===== src/rtl/freq_range_ctrl.sv =====
`timescale 1ns/1ps
// -----------------------------------------------------------------------------
// freq_range_ctrl
//
// Gated frequency counter with automatic range selection. An external
// "frequency chooser" either passes sigIn straight through (range 0) or divides
// it by 10 (range 1). This block drives the chooser through rangeSel. It counts
// rising edges of the chosen signal over a fixed gate window, and it may switch
// range once per measurement before latching a result.
//
// Measurement sequence:
//   IDLE -> SETTLE (discard SETTLE_CYCLES) -> GATE (count GATE_CYCLES)
//        -> EVAL (1 cycle: re-range once, or latch the result) -> IDLE
//
// Ports:
//   clk          system clock, all logic on the rising edge
//   rst_n        asynchronous active-low reset
//   start        request to begin a measurement (acted on only in IDLE)
//   contEn       continuous mode: IDLE immediately starts the next measurement
//   autoEn       1 = automatic range selection, 0 = use manualRange
//   manualRange  range used when autoEn = 0 (0 direct, 1 divide-by-10)
//   sigIn        asynchronous measured signal (output of the chooser)
//   rangeSel     chooser control (1 = divided by 10)
//   freqCount    raw edge count of the last completed measurement
//   freqScaled   freqCount x10 if the result range was 1, else zero-extended
//   resultRange  range in effect for the latched result
//   countValid   one-cycle strobe when the result outputs update
//   overRange    latched result saturated the edge counter
//   busy         high in every state except IDLE
//   stateDbg     current FSM state (IDLE=0, SETTLE=1, GATE=2, EVAL=3)
//
// Handshake: start is sampled on every rising edge. It is honoured only in IDLE
// and ignored elsewhere. There is no ready signal. countValid is a
// single-cycle strobe with no back-pressure. freqCount, freqScaled,
// resultRange and overRange change only in the cycle that countValid is high.
// They then hold until the next strobe.
// -----------------------------------------------------------------------------
module freq_range_ctrl #(
  parameter int unsigned GATE_CYCLES   = 50000000,
  parameter int unsigned SETTLE_CYCLES = 16,
  parameter int unsigned CNT_W         = 24,
  parameter int unsigned HIGH_THRESH   = 1000000,
  parameter int unsigned LOW_THRESH    = 50000
) (
  input  logic             clk,
  input  logic             rst_n,
  input  logic             start,
  input  logic             contEn,
  input  logic             autoEn,
  input  logic             manualRange,
  input  logic             sigIn,
  output logic             rangeSel,
  output logic [CNT_W-1:0] freqCount,
  output logic [CNT_W+3:0] freqScaled,
  output logic             resultRange,
  output logic             countValid,
  output logic             overRange,
  output logic             busy,
  output logic [1:0]       stateDbg
);

  typedef enum logic [1:0] {
    IDLE   = 2'd0,
    SETTLE = 2'd1,
    GATE   = 2'd2,
    EVAL   = 2'd3
  } stateE;

  // One timer serves both SETTLE and GATE. It counts 0 .. N-1 within a state.
  localparam int unsigned MAX_CYC = (GATE_CYCLES > SETTLE_CYCLES) ? GATE_CYCLES : SETTLE_CYCLES;
  localparam int unsigned TMR_W   = (MAX_CYC > 1) ? $clog2(MAX_CYC) : 1;
  localparam logic [TMR_W-1:0] SETTLE_LAST = TMR_W'(SETTLE_CYCLES - 1);
  localparam logic [TMR_W-1:0] GATE_LAST   = TMR_W'(GATE_CYCLES - 1);
  localparam logic [CNT_W-1:0] CNT_MAX     = {CNT_W{1'b1}};

  stateE             state;
  stateE             stateNext;
  logic [TMR_W-1:0]  tmr;
  logic              settleDone;
  logic              gateDone;
  logic              goStart;

  logic              syncA;
  logic              syncB;
  logic              syncPrev;
  logic              risingEdge;

  logic [CNT_W-1:0]  edgeCnt;
  logic              satFlag;
  logic [31:0]       cntWide;
  logic              reRanged;
  logic              upRange;
  logic              downRange;

  logic              enterFromIdle;
  logic              latchResult;

  logic [CNT_W+3:0]  cntX8;
  logic [CNT_W+3:0]  cntX2;
  logic [CNT_W+3:0]  cntX10;

  // ---------------------------------------------------------------------------
  // Input synchroniser and rising-edge detect on the synchronised signal.
  // syncPrev is a third flop that only holds the previous synchronised value.
  // ---------------------------------------------------------------------------
  always_ff @(posedge clk or negedge rst_n) begin
    if (!rst_n) begin
      syncA    <= 1'b0;
      syncB    <= 1'b0;
      syncPrev <= 1'b0;
    end else begin
      syncA    <= sigIn;
      syncB    <= syncA;
      syncPrev <= syncB;
    end
  end

  assign risingEdge = syncB & ~syncPrev;

  // ---------------------------------------------------------------------------
  // Range decisions, evaluated only when the FSM is in EVAL.
  // Only one re-range is allowed per measurement, tracked by reRanged.
  // ---------------------------------------------------------------------------
  assign cntWide   = 32'(edgeCnt);
  assign upRange   = autoEn & ~reRanged & ~rangeSel & ((cntWide > HIGH_THRESH) | satFlag);
  assign downRange = autoEn & ~reRanged &  rangeSel &  (cntWide < LOW_THRESH);

  assign goStart    = start | contEn;
  assign settleDone = (tmr == SETTLE_LAST);
  assign gateDone   = (tmr == GATE_LAST);

  // ---------------------------------------------------------------------------
  // FSM: state register
  // ---------------------------------------------------------------------------
  always_ff @(posedge clk or negedge rst_n) begin
    if (!rst_n) begin
      state <= IDLE;
    end else begin
      state <= stateNext;
    end
  end

  // ---------------------------------------------------------------------------
  // FSM: next-state logic
  // ---------------------------------------------------------------------------
  always_comb begin
    stateNext = state;
    case (state)
      IDLE:    if (goStart)    stateNext = SETTLE;
      SETTLE:  if (settleDone) stateNext = GATE;
      GATE:    if (gateDone)   stateNext = EVAL;
      EVAL:    stateNext = (upRange | downRange) ? SETTLE : IDLE;
      default: stateNext = IDLE;
    endcase
  end

  // ---------------------------------------------------------------------------
  // FSM: outputs and internal strobes
  // ---------------------------------------------------------------------------
  always_comb begin
    busy          = (state != IDLE);
    stateDbg      = state;
    enterFromIdle = (state == IDLE) & goStart;
    latchResult   = (state == EVAL) & ~(upRange | downRange);
  end

  // ---------------------------------------------------------------------------
  // Phase timer. It restarts at zero on every state change, so each SETTLE
  // (including one after a re-range) lasts exactly SETTLE_CYCLES cycles.
  // ---------------------------------------------------------------------------
  always_ff @(posedge clk or negedge rst_n) begin
    if (!rst_n) begin
      tmr <= '0;
    end else if (stateNext != state) begin
      tmr <= '0;
    end else if ((state == SETTLE) || (state == GATE)) begin
      tmr <= tmr + 1'b1;
    end else begin
      tmr <= '0;
    end
  end

  // ---------------------------------------------------------------------------
  // Edge counter. It clears throughout SETTLE and counts only in GATE.
  // An edge that arrives while the counter is full sets satFlag instead of
  // wrapping.
  // ---------------------------------------------------------------------------
  always_ff @(posedge clk or negedge rst_n) begin
    if (!rst_n) begin
      edgeCnt <= '0;
      satFlag <= 1'b0;
    end else if (state == SETTLE) begin
      edgeCnt <= '0;
      satFlag <= 1'b0;
    end else if ((state == GATE) && risingEdge) begin
      if (edgeCnt == CNT_MAX) begin
        satFlag <= 1'b1;
      end else begin
        edgeCnt <= edgeCnt + 1'b1;
      end
    end
  end

  // ---------------------------------------------------------------------------
  // Range selection. A fresh measurement loads manualRange in manual mode.
  // In auto mode it keeps the last range, so a steady input is measured
  // without re-ranging every time.
  // ---------------------------------------------------------------------------
  always_ff @(posedge clk or negedge rst_n) begin
    if (!rst_n) begin
      rangeSel <= 1'b0;
      reRanged <= 1'b0;
    end else if (enterFromIdle) begin
      reRanged <= 1'b0;
      if (!autoEn) begin
        rangeSel <= manualRange;
      end
    end else if (state == EVAL) begin
      if (upRange) begin
        rangeSel <= 1'b1;
        reRanged <= 1'b1;
      end else if (downRange) begin
        rangeSel <= 1'b0;
        reRanged <= 1'b1;
      end
    end
  end

  // ---------------------------------------------------------------------------
  // x10 scaling as (count << 3) + (count << 1).
  // (2^CNT_W - 1) * 10 < 2^(CNT_W+4), so this sum cannot overflow.
  // ---------------------------------------------------------------------------
  assign cntX8  = {1'b0, edgeCnt, 3'b000};
  assign cntX2  = {3'b000, edgeCnt, 1'b0};
  assign cntX10 = cntX8 + cntX2;

  // ---------------------------------------------------------------------------
  // Result registers. They load on the EVAL cycle that does not re-range.
  // countValid is high in the cycle after that EVAL cycle.
  // ---------------------------------------------------------------------------
  always_ff @(posedge clk or negedge rst_n) begin
    if (!rst_n) begin
      freqCount   <= '0;
      freqScaled  <= '0;
      resultRange <= 1'b0;
      overRange   <= 1'b0;
      countValid  <= 1'b0;
    end else begin
      countValid <= latchResult;
      if (latchResult) begin
        freqCount   <= edgeCnt;
        freqScaled  <= rangeSel ? cntX10 : {4'b0000, edgeCnt};
        resultRange <= rangeSel;
        overRange   <= satFlag;
      end
    end
  end

endmodule

===== config.mk =====
export PLATFORM = asap7
export DESIGN_NAME = freq_range_ctrl
export DESIGN_NICKNAME = d
export VERILOG_FILES = /design/src/rtl/freq_range_ctrl.sv
export SDC_FILE = /design/constraint.sdc
export NUM_CORES = 1
export LEC_CHECK = 0
export BUFFER_PORTS_ARGS = -buffer_cell BUFx2_ASAP7_75t_R
export CAP_MARGIN = 30
export CORE_UTILIZATION = 30
export CORNER = TC
export CTS_CLUSTER_DIAMETER = 40
export DETAILED_ROUTE_END_ITERATION = 10
export PLACE_DENSITY = 0.58
export SYNTH_ARGS = -nofsm -noshare
export SYNTH_HDL_FRONTEND = slang
export SYNTH_SLANG_ARGS = --single-unit

===== constraint.sdc =====
# times in ps, capacitances in fF
create_clock -name clk -period 720 [get_ports clk]
set_clock_uncertainty 10 [all_clocks]
set_input_delay 36 -clock clk [delete_from_list [all_inputs] [get_ports clk]]
set_output_delay 36 -clock clk [all_outputs]
set_load 5 [all_outputs]

===== asap7_excerpts/config.mk =====
# From asap7/config.mk (excerpt)
# The design's config.mk overrides what is set with ?=.
export DONT_USE_CELLS          = *x1p*_ASAP7* *xp*_ASAP7*
export DONT_USE_CELLS          += SDF* ICG*
export IO_PLACER_H             ?= M4
export IO_PLACER_V             ?= M5
export PLACE_DENSITY ?= 0.60
export MIN_ROUTING_LAYER       ?= M2
export MIN_CLK_ROUTING_LAYER   ?= M4
export MAX_ROUTING_LAYER       ?= M7

===== asap7_excerpts/tech.lef =====
# From asap7/lef/asap7_tech_1x_201209.lef (excerpt)
LAYER M1
  TYPE ROUTING ;
  DIRECTION VERTICAL ;
  PITCH 0.036 ;
  WIDTH 0.018 ;
END M1
LAYER M2
  TYPE ROUTING ;
  DIRECTION HORIZONTAL ;
  WIDTH 0.018 ;
  PITCH 0.045 0.036 ;
END M2
LAYER M3
  TYPE ROUTING ;
  DIRECTION VERTICAL ;
  PITCH 0.036 ;
  WIDTH 0.018 ;
END M3
LAYER M4
  TYPE ROUTING ;
  DIRECTION HORIZONTAL ;
  PITCH 0.048 ;
  WIDTH 0.024 ;
END M4
LAYER M5
  TYPE ROUTING ;
  DIRECTION VERTICAL ;
  PITCH 0.048 ;
  WIDTH 0.024 ;
END M5
LAYER M6
  TYPE ROUTING ;
  DIRECTION HORIZONTAL ;
  PITCH 0.064 ;
  WIDTH 0.032 ;
END M6
LAYER M7
  TYPE ROUTING ;
  DIRECTION VERTICAL ;
  PITCH 0.064 ;
  WIDTH 0.032 ;
  TYPE ROUTING ;
  DIRECTION VERTICAL ;
END M7
# From asap7/lef/asap7sc7p5t_28_R_1x_220121a.lef (excerpt)
SITE asap7sc7p5t
  CLASS CORE ;
  SIZE 0.054 BY 0.270 ;
END asap7sc7p5t

===== asap7_excerpts/setRC.tcl =====
# From asap7/setRC.tcl (excerpt)
# Resistance in kohm and capacitance in fF, per um of wire. Final timing uses extracted values instead.
set_layer_rc -layer M2 -resistance 4.62311E-02 -capacitance 1.84542E-01
set_layer_rc -layer M3 -resistance 3.63251E-02 -capacitance 1.53955E-01
set_layer_rc -layer M4 -resistance 2.03083E-02 -capacitance 1.89434E-01
set_layer_rc -layer M5 -resistance 1.93005E-02 -capacitance 1.71593E-01
set_layer_rc -layer M6 -resistance 1.18619E-02 -capacitance 1.76146E-01
set_layer_rc -layer M7 -resistance 1.25311E-02 -capacitance 1.47030E-01
set_wire_rc -signal -resistance 3.23151E-02 -capacitance 1.73323E-01
set_wire_rc -clock -resistance 5.13971E-02 -capacitance 1.44549E-01

===== asap7_excerpts/cells.lib =====
/* An excerpt, not the whole library; the values are those that the flow read. Cells: for some kinds
   of gate, the type with the most total area after synthesis (run 1). Some cells of the worst setup
   path after layout (run 1) are included. Some of that path's arcs have their delay table, with
   only the index points near the path's slews and loads. Of an arc's conditions, only those that
   set its delay on the path are kept. All files have the units and conditions of the first.
   Everything else is left out. */
/* asap7/lib/NLDM/asap7sc7p5t_AO_RVT_TT_nldm_211120.lib.gz */
library (asap7sc7p5t_AO_RVT_TT_nldm_211120) {
  delay_model : table_lookup;
  capacitive_load_unit (1,ff);
  leakage_power_unit : "1pW";
  time_unit : "1ps";
  voltage_unit : "1V";
  input_threshold_pct_fall : 50;
  input_threshold_pct_rise : 50;
  nom_temperature : 25;
  nom_voltage : 0.7;
  output_threshold_pct_fall : 50;
  output_threshold_pct_rise : 50;
  slew_lower_threshold_pct_fall : 10;
  slew_lower_threshold_pct_rise : 10;
  slew_upper_threshold_pct_fall : 90;
  slew_upper_threshold_pct_rise : 90;
  operating_conditions (PVT_0P7V_25C) {
    process : 1;
    temperature : 25;
    voltage : 0.7;
  }
  lu_table_template (delay_template_7x7_x1) {
    variable_1 : input_net_transition;
    variable_2 : total_output_net_capacitance;
  }
  cell (AO21x1_ASAP7_75t_R) {
    area : 0.08748;
    pin (Y) {
      direction : output;
      function : "(A1 * A2) + (B)";
      timing () {
        related_pin : "B";
        timing_sense : positive_unate;
        timing_type : combinational;
        when : "(!A1 * A2)";
        cell_rise (delay_template_7x7_x1) {
          index_1 ("5, 10, 20, 40");
          index_2 ("0.72, 1.44, 2.88");
          values ( \
            "13.7514, 16.8361, 22.6744", \
            "15.5146, 18.6053, 24.4576", \
            "18.483, 21.5831, 27.4473", \
            "22.6296, 25.7789, 31.7062" \
          );
        }
      }
    }
    pin (A1) {
      direction : input;
      capacitance : 0.556025;
    }
    pin (A2) {
      direction : input;
      capacitance : 0.57002;
    }
    pin (B) {
      direction : input;
      capacitance : 0.570737;
    }
  }
}
/* asap7/lib/NLDM/asap7sc7p5t_INVBUF_RVT_TT_nldm_220122.lib.gz */
library (asap7sc7p5t_INVBUF_RVT_TT_nldm_211120) {
  lu_table_template (delay_template_7x7_x1) {
    variable_1 : input_net_transition;
    variable_2 : total_output_net_capacitance;
  }
  cell (BUFx2_ASAP7_75t_R) {
    area : 0.0729;
    leakage_power () {
      value : 136.426;
    }
    pin (Y) {
      direction : output;
      function : "A";
    }
    pin (A) {
      direction : input;
      capacitance : 0.534279;
    }
  }
  cell (BUFx6f_ASAP7_75t_R) {
    area : 0.1458;
    pin (Y) {
      direction : output;
      function : "A";
      timing () {
        related_pin : "A";
        timing_sense : positive_unate;
        timing_type : combinational;
        cell_rise (delay_template_7x7_x1) {
          index_1 ("160, 320");
          index_2 ("11.52, 23.04, 46.08");
          values ( \
            "47.886, 55.9021, 71.342", \
            "60.1395, 68.4044, 83.7605" \
          );
        }
      }
    }
    pin (A) {
      direction : input;
      capacitance : 1.20287;
    }
  }
  cell (INVx2_ASAP7_75t_R) {
    area : 0.05832;
    pin (Y) {
      direction : output;
      function : "!A";
      timing () {
        related_pin : "A";
        timing_sense : negative_unate;
        timing_type : combinational;
        cell_rise (delay_template_7x7_x1) {
          index_1 ("20, 40, 80");
          index_2 ("11.52, 23.04, 46.08, 92.16");
          values ( \
            "32.1129, 54.7735, 100.292, 191.147", \
            "39.6002, 62.1793, 107.58, 198.812", \
            "53.869, 77.4781, 122.866, 213.88" \
          );
        }
      }
    }
    pin (A) {
      direction : input;
      capacitance : 1.19281;
    }
  }
}
/* asap7/lib/NLDM/asap7sc7p5t_OA_RVT_TT_nldm_211120.lib.gz */
library (asap7sc7p5t_OA_RVT_TT_nldm_211120) {
  lu_table_template (delay_template_7x7_x1) {
    variable_1 : input_net_transition;
    variable_2 : total_output_net_capacitance;
  }
  cell (OA211x2_ASAP7_75t_R) {
    area : 0.11664;
    pin (Y) {
      direction : output;
      function : "(A1 * B * C) + (A2 * B * C)";
      timing () {
        related_pin : "B";
        timing_sense : positive_unate;
        timing_type : combinational;
        when : "(A1 * !A2 * C)";
        cell_rise (delay_template_7x7_x1) {
          index_1 ("40, 80, 160");
          index_2 ("1.44, 2.88, 5.76");
          values ( \
            "35.2752, 39.3389, 46.2939", \
            "41.9264, 46.1961, 53.2508", \
            "51.2386, 55.7007, 62.8966" \
          );
        }
      }
    }
    pin (A1) {
      direction : input;
      capacitance : 0.488092;
    }
    pin (A2) {
      direction : input;
      capacitance : 0.516908;
    }
    pin (B) {
      direction : input;
      capacitance : 0.393812;
    }
    pin (C) {
      direction : input;
      capacitance : 0.404454;
    }
  }
}
/* asap7/lib/NLDM/asap7sc7p5t_SEQ_RVT_TT_nldm_220123.lib */
library (asap7sc7p5t_SEQ_RVT_TT_nldm_220123) {
  lu_table_template (delay_template_7x7) {
    variable_1 : input_net_transition;
    variable_2 : total_output_net_capacitance;
  }
  cell (DFFASRHQNx1_ASAP7_75t_R) {
    area : 0.37908;
    leakage_power () {
      value : 288.555;
    }
    pin (QN) {
      direction : output;
      function : "IQN";
      timing () {
        related_pin : "CLK";
        timing_sense : non_unate;
        timing_type : rising_edge;
        cell_rise (delay_template_7x7) {
          index_1 ("10, 20, 40");
          index_2 ("5.76, 11.52, 23.04");
          values ( \
            "80.8384, 105.117, 151.12", \
            "84.197, 108.496, 154.343", \
            "89.7751, 114.05, 160.054" \
          );
        }
      }
    }
    pin (CLK) {
      direction : input;
      capacitance : 0.462899;
    }
    pin (D) {
      direction : input;
      capacitance : 0.561679;
    }
    pin (RESETN) {
      direction : input;
      capacitance : 0.73979;
    }
    pin (SETN) {
      direction : input;
      capacitance : 1.07945;
    }
    ff (IQN,IQNN) {
      clear : "!SETN";
      clocked_on : "CLK";
      next_state : "!D";
      preset : "!RESETN";
    }
  }
}
/* asap7/lib/NLDM/asap7sc7p5t_SIMPLE_RVT_TT_nldm_211120.lib.gz */
library (asap7sc7p5t_SIMPLE_RVT_TT_nldm_211120) {
  lu_table_template (delay_template_7x7_x1) {
    variable_1 : input_net_transition;
    variable_2 : total_output_net_capacitance;
  }
  cell (AND3x1_ASAP7_75t_R) {
    area : 0.08748;
    leakage_power () {
      value : 100.76;
    }
    pin (Y) {
      direction : output;
      function : "(A * B * C)";
    }
    pin (A) {
      direction : input;
      capacitance : 0.589755;
    }
    pin (B) {
      direction : input;
      capacitance : 0.553015;
    }
    pin (C) {
      direction : input;
      capacitance : 0.55229;
    }
  }
  cell (NAND2x1_ASAP7_75t_R) {
    area : 0.08748;
    leakage_power () {
      value : 91.2355;
    }
    pin (Y) {
      direction : output;
      function : "(!A) + (!B)";
      timing () {
        related_pin : "A";
        timing_sense : negative_unate;
        timing_type : combinational;
        cell_fall (delay_template_7x7_x1) {
          index_1 ("10, 20, 40, 80");
          index_2 ("1.44, 2.88, 5.76");
          values ( \
            "10.9406, 15.108, 23.3538", \
            "13.1409, 17.5877, 25.8649", \
            "16.3091, 21.5071, 30.6774", \
            "20.5129, 27.1652, 38.1793" \
          );
        }
      }
    }
    pin (A) {
      direction : input;
      capacitance : 0.990183;
    }
    pin (B) {
      direction : input;
      capacitance : 0.990331;
    }
  }
  cell (OR5x1_ASAP7_75t_R) {
    area : 0.11664;
    pin (Y) {
      direction : output;
      function : "(A) + (B) + (C) + (D) + (E)";
      timing () {
        related_pin : "A";
        timing_sense : positive_unate;
        timing_type : combinational;
        cell_fall (delay_template_7x7_x1) {
          index_1 ("40, 80");
          index_2 ("0.72, 1.44, 2.88");
          values ( \
            "45.0645, 49.4377, 56.6735", \
            "54.0777, 58.7202, 66.1094" \
          );
        }
      }
    }
    pin (A) {
      direction : input;
      capacitance : 0.516661;
    }
    pin (B) {
      direction : input;
      capacitance : 0.469667;
    }
    pin (C) {
      direction : input;
      capacitance : 0.468006;
    }
    pin (D) {
      direction : input;
      capacitance : 0.468636;
    }
    pin (E) {
      direction : input;
      capacitance : 0.505944;
    }
  }
}

# == Use of the excerpt's cells after synthesis (run 1) ==
# synth_cell_usage
lib_cell,n,total_area_um2
DFFASRHQNx1,113,42.836
NAND2x1,87,7.611
BUFx2,63,4.593
AND3x1,51,4.461
AO21x1,47,4.112
OA211x2,26,3.033
OR5x1,9,1.050
types not in the excerpt (32),383,38.666
all cells,779,106.361

# == Cell delays on the worst setup path of the routed design (run 1) ==
# Loads are pin plus wire capacitance. Wire resistance can move a delay away from a plain table lookup.
# layout_launch
kind,register to register
launch_clk_at_ps,84.8
# layout_path_arcs
lib_cell,pins,edges,input_wire_delay_ps,input_slew_ps,fanout,output_load_fF,arc_delay_ps,t_out_ps
DFFASRHQNx1,CLK->QN,rise->rise,0.0,14.8,16,13.57,113.6,198.4
INVx1,A->Y,rise->fall,3.1,134.3,5,4.63,51.3,252.7
OR5x1,A->Y,fall->fall,0.2,64.5,1,1.17,53.4,306.3
OA31x2,A3->Y,fall->fall,0.1,20.1,2,2.18,29.5,335.9
AOI21x1,A1->Y,fall->rise,0.3,16.5,2,1.88,17.3,353.4
NAND2x1,A->Y,rise->fall,0.2,24.0,2,2.04,15.6,369.2
INVx2,A->Y,fall->rise,0.1,22.0,38,35.81,70.4,439.7
BUFx6f,A->Y,rise->rise,19.9,184.9,28,22.09,55.4,515.0
OA211x2,B->Y,rise->rise,6.0,45.9,1,0.69,34.1,555.1
AO21x1,B->Y,rise->rise,0.0,12.8,1,0.65,16.0,571.2
# layout_capture
arrival_ps,571.3
required_ps,774.0
slack_ps,202.7

==> impl_metrics.toml, run 1 <==
[synth]
yosys_warnings = 1
synth_commonest_cells = "DFFASRHQNx1 (113), NAND2x1 (87), INVx1 (86), BUFx2 (63), AND3x1 (51)"
synth_area_leaders = "DFFASRHQNx1 (40%), NAND2x1 (7.2%), BUFx2 (4.3%)"
synthArstFlopShare = 1.00
yosysMostFrequentCell = "DFFASRHQNx1"
yosysTopAreaCellShare = 0.403
yosysSeqAreaShare = 0.403
yosys.area.top_type = "DFFASRHQNx1"
avgSynthCellArea_um2 = 0.137
synth_cell_types = 39
syn_area_um2 = 106
ys_ff_latch = 113
netlist_instances = 779
synth_ff_type = "DFFASRHQNx1"

[cts]
clock_sinks = 113
clk_latency_ps = 85
clkTransAtPathRegs_ps = 15
clockRootBuffer = "BUFx4"
cts-htree-levels = 4
clock_path_buffers = 2
cts.repair.resized = 0
cts_setup_buffers = 0
cts_hold_buf = 13
cts_buffers = 17
cts_tree = "built"

[finish]
drive_gt1_frac = 0.309
fill_cells = 1677
area_growth_syn_to_layout_pct = 15.0
diodes = 0
fin_util = 0.349
nets = 939
stdcell_count = 1082

[drt]
wl_m3_um = 1020
drcViolationCount = 0
ant_nets = 0
wl_per_cell_um = 1.95
dr.pass1.iters = 4
viasPerCell = 6.83
num_vias = 7389
wl_m2_um = 930
wl_um = 2120
drtIter0Drc = 227
wl_m4_um = 119
top_layer = "M5"

[die]
start_util = 0.304
ios = 66
die_area_um2 = 434
die_w_um = 20.8
core_um2 = 350
rows = 69
die_y_um = 20.8

[job]
maxCapViolCount = 0

[worst_setup_path]
path_cells = "INVx1, OR5x1, OA31x2, AOI21x1, NAND2x1, INVx2, BUFx6f, OA211x2, AO21x1"
timing.rr.end = "freqScaled[7]"
cp.arrival_ps = 571
critPathRequiredTime_ps = 774
critPathMaxStageDelay_ps = 114
r2r-start = "edgeCnt[7]"
critical_path_class = "reg -> reg"
ff2ff_path_depth = 9
regToRegSetupSlack_ps = 203
cp-start-kind = "flop"
endpoint_kind = "flop"
slowest_stage = "DFFASRHQNx1"
critPathMaxFanout = 38

[sta]
worst_pin_slew_ps = 294
max_freq_mhz = 1930
finalCriticalPeriod_ps = 517
setup_viol = 0
period_share = 0.718
fin_ws_ps = 203
relSlewSlack = 0.0824
slew_violations = 0
rsz0062_at_grt = "no"
holdWs_ps = -0.265
hold_violations = 1
final.setup.tns_ps = 0

[power]
pwr_density_cell_nw_per_um2 = 5900
p_comb_frac = 0.382
vdd_drop_max_mv = 1.53
p_switching_mw = 0.277
power_frac_clock = 0.304
leakage_nw = 96.7
p_seq_frac = 0.314
intPower_mw = 0.444
power_mw = 0.721
p_sw_frac = 0.384

[worst_hold_path]
hold_path_class = "in -> async"

[status]
violations = "negative hold slack"
status = "finished with violations"

[global_routing]
first_global_vias = 6777
grt_pass1_wl_um = 3410
overflow = 0
grt_usage = 0.0608
grt_max_degree = 114

[place]
preCtsSetupSlack_ps = 213
hpwl_um = 1460
place_congestion = 0.542
port_buffers = 65
placedCellCount = 1037
## power by group through the flow
stage / clock network [mW] / logic, mW / registers [mW]
after floorplan: 0 / 0.214 / 0.224
after global routing: 0.230 / 0.291 / 0.229
final: 0.219 / 0.276 / 0.227
after CTS: 0.223 / 0.280 / 0.227
after detailed placement: 0 / 0.276 / 0.230
after global placement: 0 / 0.276 / 0.230
## worst max-delay path, delay by kind of cell (launching register included)
kind	cells	cell delay, ps
flops	1	114
simple gates	2	69
compound gates	4	97
buf+inv	3	177
## registers in the layout (all words and copies together), names as in the netlist
| name | flops |
|---|---|
| syncPrev | 1 |
| rangeSel | 1 |
| freqScaled | 28 |
| overRange | 1 |
| syncA | 1 |
| countValid | 1 |
| stateDbg | 2 |
| resultRange | 1 |
| tmr | 26 |
| freqCount | 24 |
| edgeCnt | 24 |
| reRanged | 1 |
| syncB | 1 |
| satFlag | 1 |
## area by class of cell
class / count / area (um2) / share of cell area
Sequential cell: 113 / 42.8 / 0.350
Clock inverter: 7 / 0.525 / 0.00429
Multi-Input combinational cell: 516 / 55.1 / 0.451
Inverter: 86 / 3.78 / 0.0309
Timing Repair Buffer: 84 / 6.34 / 0.0518
Tie cell: 113 / 4.94 / 0.0404
Clock buffer: 25 / 4.75 / 0.0389
Tap cell: 138 / 4.02 / 0.0329
## per-stage QoR
stage | cell area, um2 | hold WS, ps
2_1_floorplan | 111 | 4.84
3_3_place_gp | 116 | 31.5
3_5_place_dp | 116 | 31.9
4_1_cts | 122 | 1.74
5_1_grt | 122 | 1.20
6_report | 122 | -0.265
## kinds of logic (layout without fill, tap and decap cells)
logic type,after synthesis,count (layout),synth area share
buffers and inverters,149,202,0.0785
adder cells (fa/ha/maj),14,14,0.0180
XOR/XNOR,44,44,0.0663
AO/OA/AOI/OAI,176,176,0.193
other,1,113,0.000411
AND/OR/NAND/NOR,282,282,0.241
flip-flops,113,113,0.403
## cell usage in the layout (no fill, tap or decap), types with 31 or more instances in the layout
cell type and count:
DFFASRHQNx1 113, TIEHIx1 113, NAND2x1 87, INVx1 85, BUFx2 78, AND3x1 51
AO21x1 47, OR3x1 42, OA21x2 31
## routing by layer
metal / GRT usage / vias up
M1: - / 2846
M2: 0.149 / 4212
M3: 0.116 / 279
M4: 0.0163 / 52
M5: 0.0167 / 0
M6: 0 / 0
M7: 0 / -
## worst max-delay path by stage
stage | endpoint | startpoint | depth (start not counted) | slack (ps)
2_1_floorplan | freqScaled[27] | edgeCnt[0] | 11 | 265
3_3_place_gp | freqScaled[6] | edgeCnt[7] | 9 | 216
3_5_place_dp | freqScaled[6] | edgeCnt[7] | 9 | 213
4_1_cts | freqScaled[3] | edgeCnt[7] | 9 | 211
5_1_grt | freqScaled[12] | edgeCnt[7] | 10 | 184
6_report | freqScaled[7] | edgeCnt[7] | 9 | 203
Note: power is estimated with default switching activity, not from simulation.
==> run 2: changes to the inputs <==
--- a/config.mk
+++ b/config.mk
@@ -11,7 +11,7 @@
 export CORNER = TC
 export CTS_CLUSTER_DIAMETER = 40
 export DETAILED_ROUTE_END_ITERATION = 10
-export PLACE_DENSITY = 0.58
+export PLACE_DENSITY = 0.59
 export SYNTH_ARGS = -nofsm -noshare
 export SYNTH_HDL_FRONTEND = slang
 export SYNTH_SLANG_ARGS = --single-unit
==> constraint.sdc (replaced) <==
# times in ps, capacitances in fF
create_clock -name clk -period 425 [get_ports clk]
set_clock_uncertainty 10 [all_clocks]
set_input_delay 21.25 -clock clk [delete_from_list [all_inputs] [get_ports clk]]
set_output_delay 21.25 -clock clk [all_outputs]
set_load 5 [all_outputs]
==> impl_metrics.toml, run 2 (synthesis results as in run 1) <==
[status]
status = "completed"

[place]
placedCellCount = 1087
hpwl_um = 1530
port_buffers = 65
place_congestion = 0.518
postPlaceCellArea_um2 = 121

[drt]
wl_per_cell_um = 1.89
wl_m3_um = 1040
ant_nets = 0
wl_m4_um = 151
wl_m2_um = 934
dr.pass1.iters = 4
top_layer = "M5"
wl_um = 2170
viasPerCell = 6.73
drtIter0Drc = 167
drcViolationCount = 0
num_vias = 7730

[power]
pwr_density_cell_nw_per_um2 = 9400
vdd_drop_max_mv = 2.41
leakage_nw = 111
power_mw = 1.21

[die]
die_area_um2 = 434
ios = 66
start_util = 0.304
die_w_um = 20.8
die_y_um = 20.8
core_um2 = 350
rows = 69

[global_routing]
overflow = 0
first_global_vias = 6884
grt_max_degree = 84
grt_pass1_wl_um = 3470
grt_usage = 0.0619

[sta]
period_share = 0.978
finalCriticalPeriod_ps = 415
holdWs_ps = 5.06
setup_viol = 0
relSlewSlack = 0.318
rsz0062_at_grt = "no"
final.setup.tns_ps = 0
max_freq_mhz = 2410
hold_violations = 0
worst_pin_slew_ps = 218
slew_violations = 0

[finish]
mostFrequentLayoutCells = "DFFASRHQNx1 (113), TIEHIx1 (113), NAND2x1 (87), BUFx2 (85), INVx1 (84)"
stdcell_count = 1149
diodes = 0
reg.largest.list = "freqScaled x28, tmr x26"
multi_input_comb_area_um2 = 55.2
largest_register_ffs = 28
area_growth_syn_to_layout_pct = 20.7
fill_cells = 1691
fin_area_um2 = 128
top_register = "freqScaled"
nets = 1006
seqCellArea_um2 = 42.8
drive_gt1_frac = 0.357

[worst_setup_path]
critical_path_class = "reg -> reg"
cp-start-kind = "flop"
endpoint_kind = "flop"
cp.arrival_ps = 470
critPathMaxFanout = 12
critPathRequiredTime_ps = 480

[cts]
cts_buffers = 17
clock_sinks = 113
cts_tree = "built"
clk_latency_ps = 86
clockRootBuffer = "BUFx4"
clkTransAtPathRegs_ps = 15
cts-htree-levels = 4
clock_path_buffers = 2

[worst_hold_path]
hold_path_class = "in -> reg"

[job]
maxCapViolCount = 0
run 2: path summary, 6_finish.rpt:
kind                            startpoint        endpoint  slack [ps]  depth (start not counted)
worst min-delay path                autoEn        rangeSel           5                          6
max in group asynchronous            rst_n  freqScaled[16]         282                          7
worst max-delay path            edgeCnt[2]     edgeCnt[22]          10                          8
min in group asynchronous            rst_n    freqCount[4]          13                          6
worst max register to register  edgeCnt[2]     edgeCnt[22]          10                          8
worst min register to register       syncB        syncPrev          41                          1
run 2: what timing repair did:
action,CTS,global route
resized for setup,0,2
endpoints found under the hold margin,117,0
setup buffers,0,10
hold buffers,20,0
setup endpoints to repair,0,8
run 2: area by class of cell:
| type | count | area share |
|---|---|---|
| well taps | 138 | 0.0313 |
| repair buffers | 151 | 0.0988 |
| tie cells | 113 | 0.0385 |
| clock inverters | 11 | 0.00749 |
| clock buffers | 21 | 0.0311 |
| multi-input cells | 516 | 0.430 |
| inverters | 86 | 0.0295 |
| flip-flops and latches | 113 | 0.334 |
run 2: where the power goes:
part / internal, mW / switching [mW]
clock: 0.204 / 0.148
combinational: 0.181 / 0.297
sequential: 0.342 / 0.0345
run 2: metal layers:
| metal | GRT usage | vias to the layer above |
|---|---|---|
| M5 | 0.0146 | 0 |
| M3 | 0.118 | 311 |
| M4 | 0.0190 | 40 |
| M6 | 0 | 0 |
| M1 | - | 2980 |
| M2 | 0.151 | 4399 |
| M7 | 0 | - |
run 2: per-stage QoR:
stage / setup slack, ps / utilization
final: 9.54 / 0.367
after global routing: 0.720 / 0.367
after CTS: 0.0416 / 0.364
after detailed placement: 1.18 / 0.346
after global placement: 3.27 / 0.346
after floorplan: -22.3 / -
run 2: worst max-delay path: stages (launching register included):
cell         delay, ps
DFFASRHQNx1         69
BUFx3               38
OR4x1               52
OR3x1               45
OR5x1               55
AO21x1              26
OR4x1               43
XOR2x2              36
AND2x2              19
==> run 3: changes to the inputs <==
--- a/config.mk
+++ b/config.mk
@@ -12,6 +12,7 @@
 export CTS_CLUSTER_DIAMETER = 40
 export DETAILED_ROUTE_END_ITERATION = 10
 export PLACE_DENSITY = 0.59
+export REMOVE_ABC_BUFFERS = 1
 export SYNTH_ARGS = -nofsm -noshare
 export SYNTH_HDL_FRONTEND = slang
 export SYNTH_SLANG_ARGS = --single-unit
==> impl_metrics.toml, run 3 (synthesis results as in run 1) <==
[die]
start_util = 0.304
die_w_um = 20.8
rows = 69
die_y_um = 20.8
die_area_um2 = 434
ios = 66
core_um2 = 350

[global_routing]
m3_usage = 0.127
grt_usage = 0.0646
grt_use_m4 = 0.0147
first_global_vias = 7029
grtUsagem2 = 0.159
grt_pass1_wl_um = 3640
gr-max-usage-layer = "M2"
overflow = 0
grt_max_degree = 78

[drt]
dr.pass1.iters = 4
drcViolationCount = 0
drtIter0Drc = 220
wl_m2_um = 986
wl_per_cell_um = 1.98
num_vias = 7765
wl_m4_um = 140
ant_nets = 0
wl_m3_um = 1110
viasPerCell = 6.73
wl_um = 2280

[worst_setup_path]
endpoint_kind = "flop"
critPathMaxFanout = 4
critPathRequiredTime_ps = 478
cp.arrival_ps = 470
critical_path_class = "reg -> reg"
cp-start-kind = "flop"

[sta]
fin_ws_ps = 7.81
hold_violations = 8
slew_violations = 0
worst_pin_slew_ps = 180
relSlewSlack = 0.438
period_share = 0.982
max_freq_mhz = 2400
setup_viol = 0
finalCriticalPeriod_ps = 417
holdWs_ps = -1.83
rsz0062_at_grt = "yes"

[cts]
clockRootBuffer = "BUFx4"
clk_latency_ps = 86
clock_sinks = 113
cts_tree = "built"
cts.repair.resized = 0
cts-htree-levels = 4
clkTransAtPathRegs_ps = 19
cts_buffers = 17
clock_path_buffers = 2

[status]
status = "finished with violations"
violations = "negative hold slack"

[finish]
mostFrequentLayoutCells = "DFFASRHQNx1 (113), TIEHIx1 (113), NAND2x1 (87), INVx1 (85), BUFx2 (82)"
drive_gt1_frac = 0.358
top_register = "freqScaled"
diodes = 0
area_growth_syn_to_layout_pct = 21.0
fin_util = 0.368
largest_register_ffs = 28
reg.largest.list = "freqScaled x28, tmr x26"
nets = 1010

[place]
hpwl_um = 1620
port_buffers = 65
place_congestion = 0.548
preCtsSetupSlack_ps = 6.18

[power]
vdd_drop_max_mv = 2.30
leakage_nw = 111
pwr_density_cell_nw_per_um2 = 9380

[job]
maxCapViolCount = 0

[worst_hold_path]
hold_path_class = "in -> async"
## run 3: path summary, 6_finish.rpt
kind                       cells after the start        from        endpoint  slack, ps
max                                           10  edgeCnt[1]  freqScaled[27]          8
min                                            5       rst_n         tmr[21]         -2
max reg2reg                                   10  edgeCnt[1]  freqScaled[27]          8
min reg2reg                                    1       syncA           syncB         36
max in group asynchronous                      5       rst_n  freqScaled[27]        336
min in group clk                               5       start        reRanged          6
## run 3: through the flow
stage / setup TNS (ps) / std cells / area [um2] / power (mW)
5_1_grt: -1.81 / 1153 / 129 / 1.26
3_3_place_gp: 0 / 1100 / 122 / 0.865
2_1_floorplan: -26429 / 828 / 107 / 0.737
6_report: 0 / 1153 / 129 / 1.21
4_1_cts: 0 / 1150 / 128 / 1.22
3_5_place_dp: 0 / 1100 / 122 / 0.867
## run 3: what timing repair did
action / CTS / global route
hold endpoints to repair: 40 / 0
setup endpoints to repair: 0 / 4
setup buffers: 0 / 3
hold buffers: 18 / 0
## run 3: final cells by class
class                      instances  area [um2]
inverter                          86        3.79
tap                              138        4.02
tie                              113        4.94
fill                            1757         221
multi-input combinational        516        55.1
clock inverter                    14        1.71
clock buffer                      18        3.54
sequential                       113        42.8
timing repair buffer             155        12.7
## run 3: per-layer routing
metal | vias to the layer above | share of wire
M5 | 0 | 0.019
M7 | - | 0
M2 | 4396 | 0.43
M3 | 328 | 0.49
M4 | 53 | 0.061
M1 | 2988 | -
M6 | 0 | 0
## run 3: power by group
part	internal [mW]	switching (mW)	total (mW)
clock	0.189	0.158	0.347
sequential	0.342	0.0362	0.378
combinational	0.184	0.298	0.482
## run 3: critical path: stages, from the launching register on
cell         delay, ps
DFFASRHQNx1         60
INVx1               25
FAx1                32
MAJx2               38
OR4x1               38
AND3x1              23
OA211x2             38
OA211x2             38
OA31x2              31
OR5x1               52
OAI21x1             10
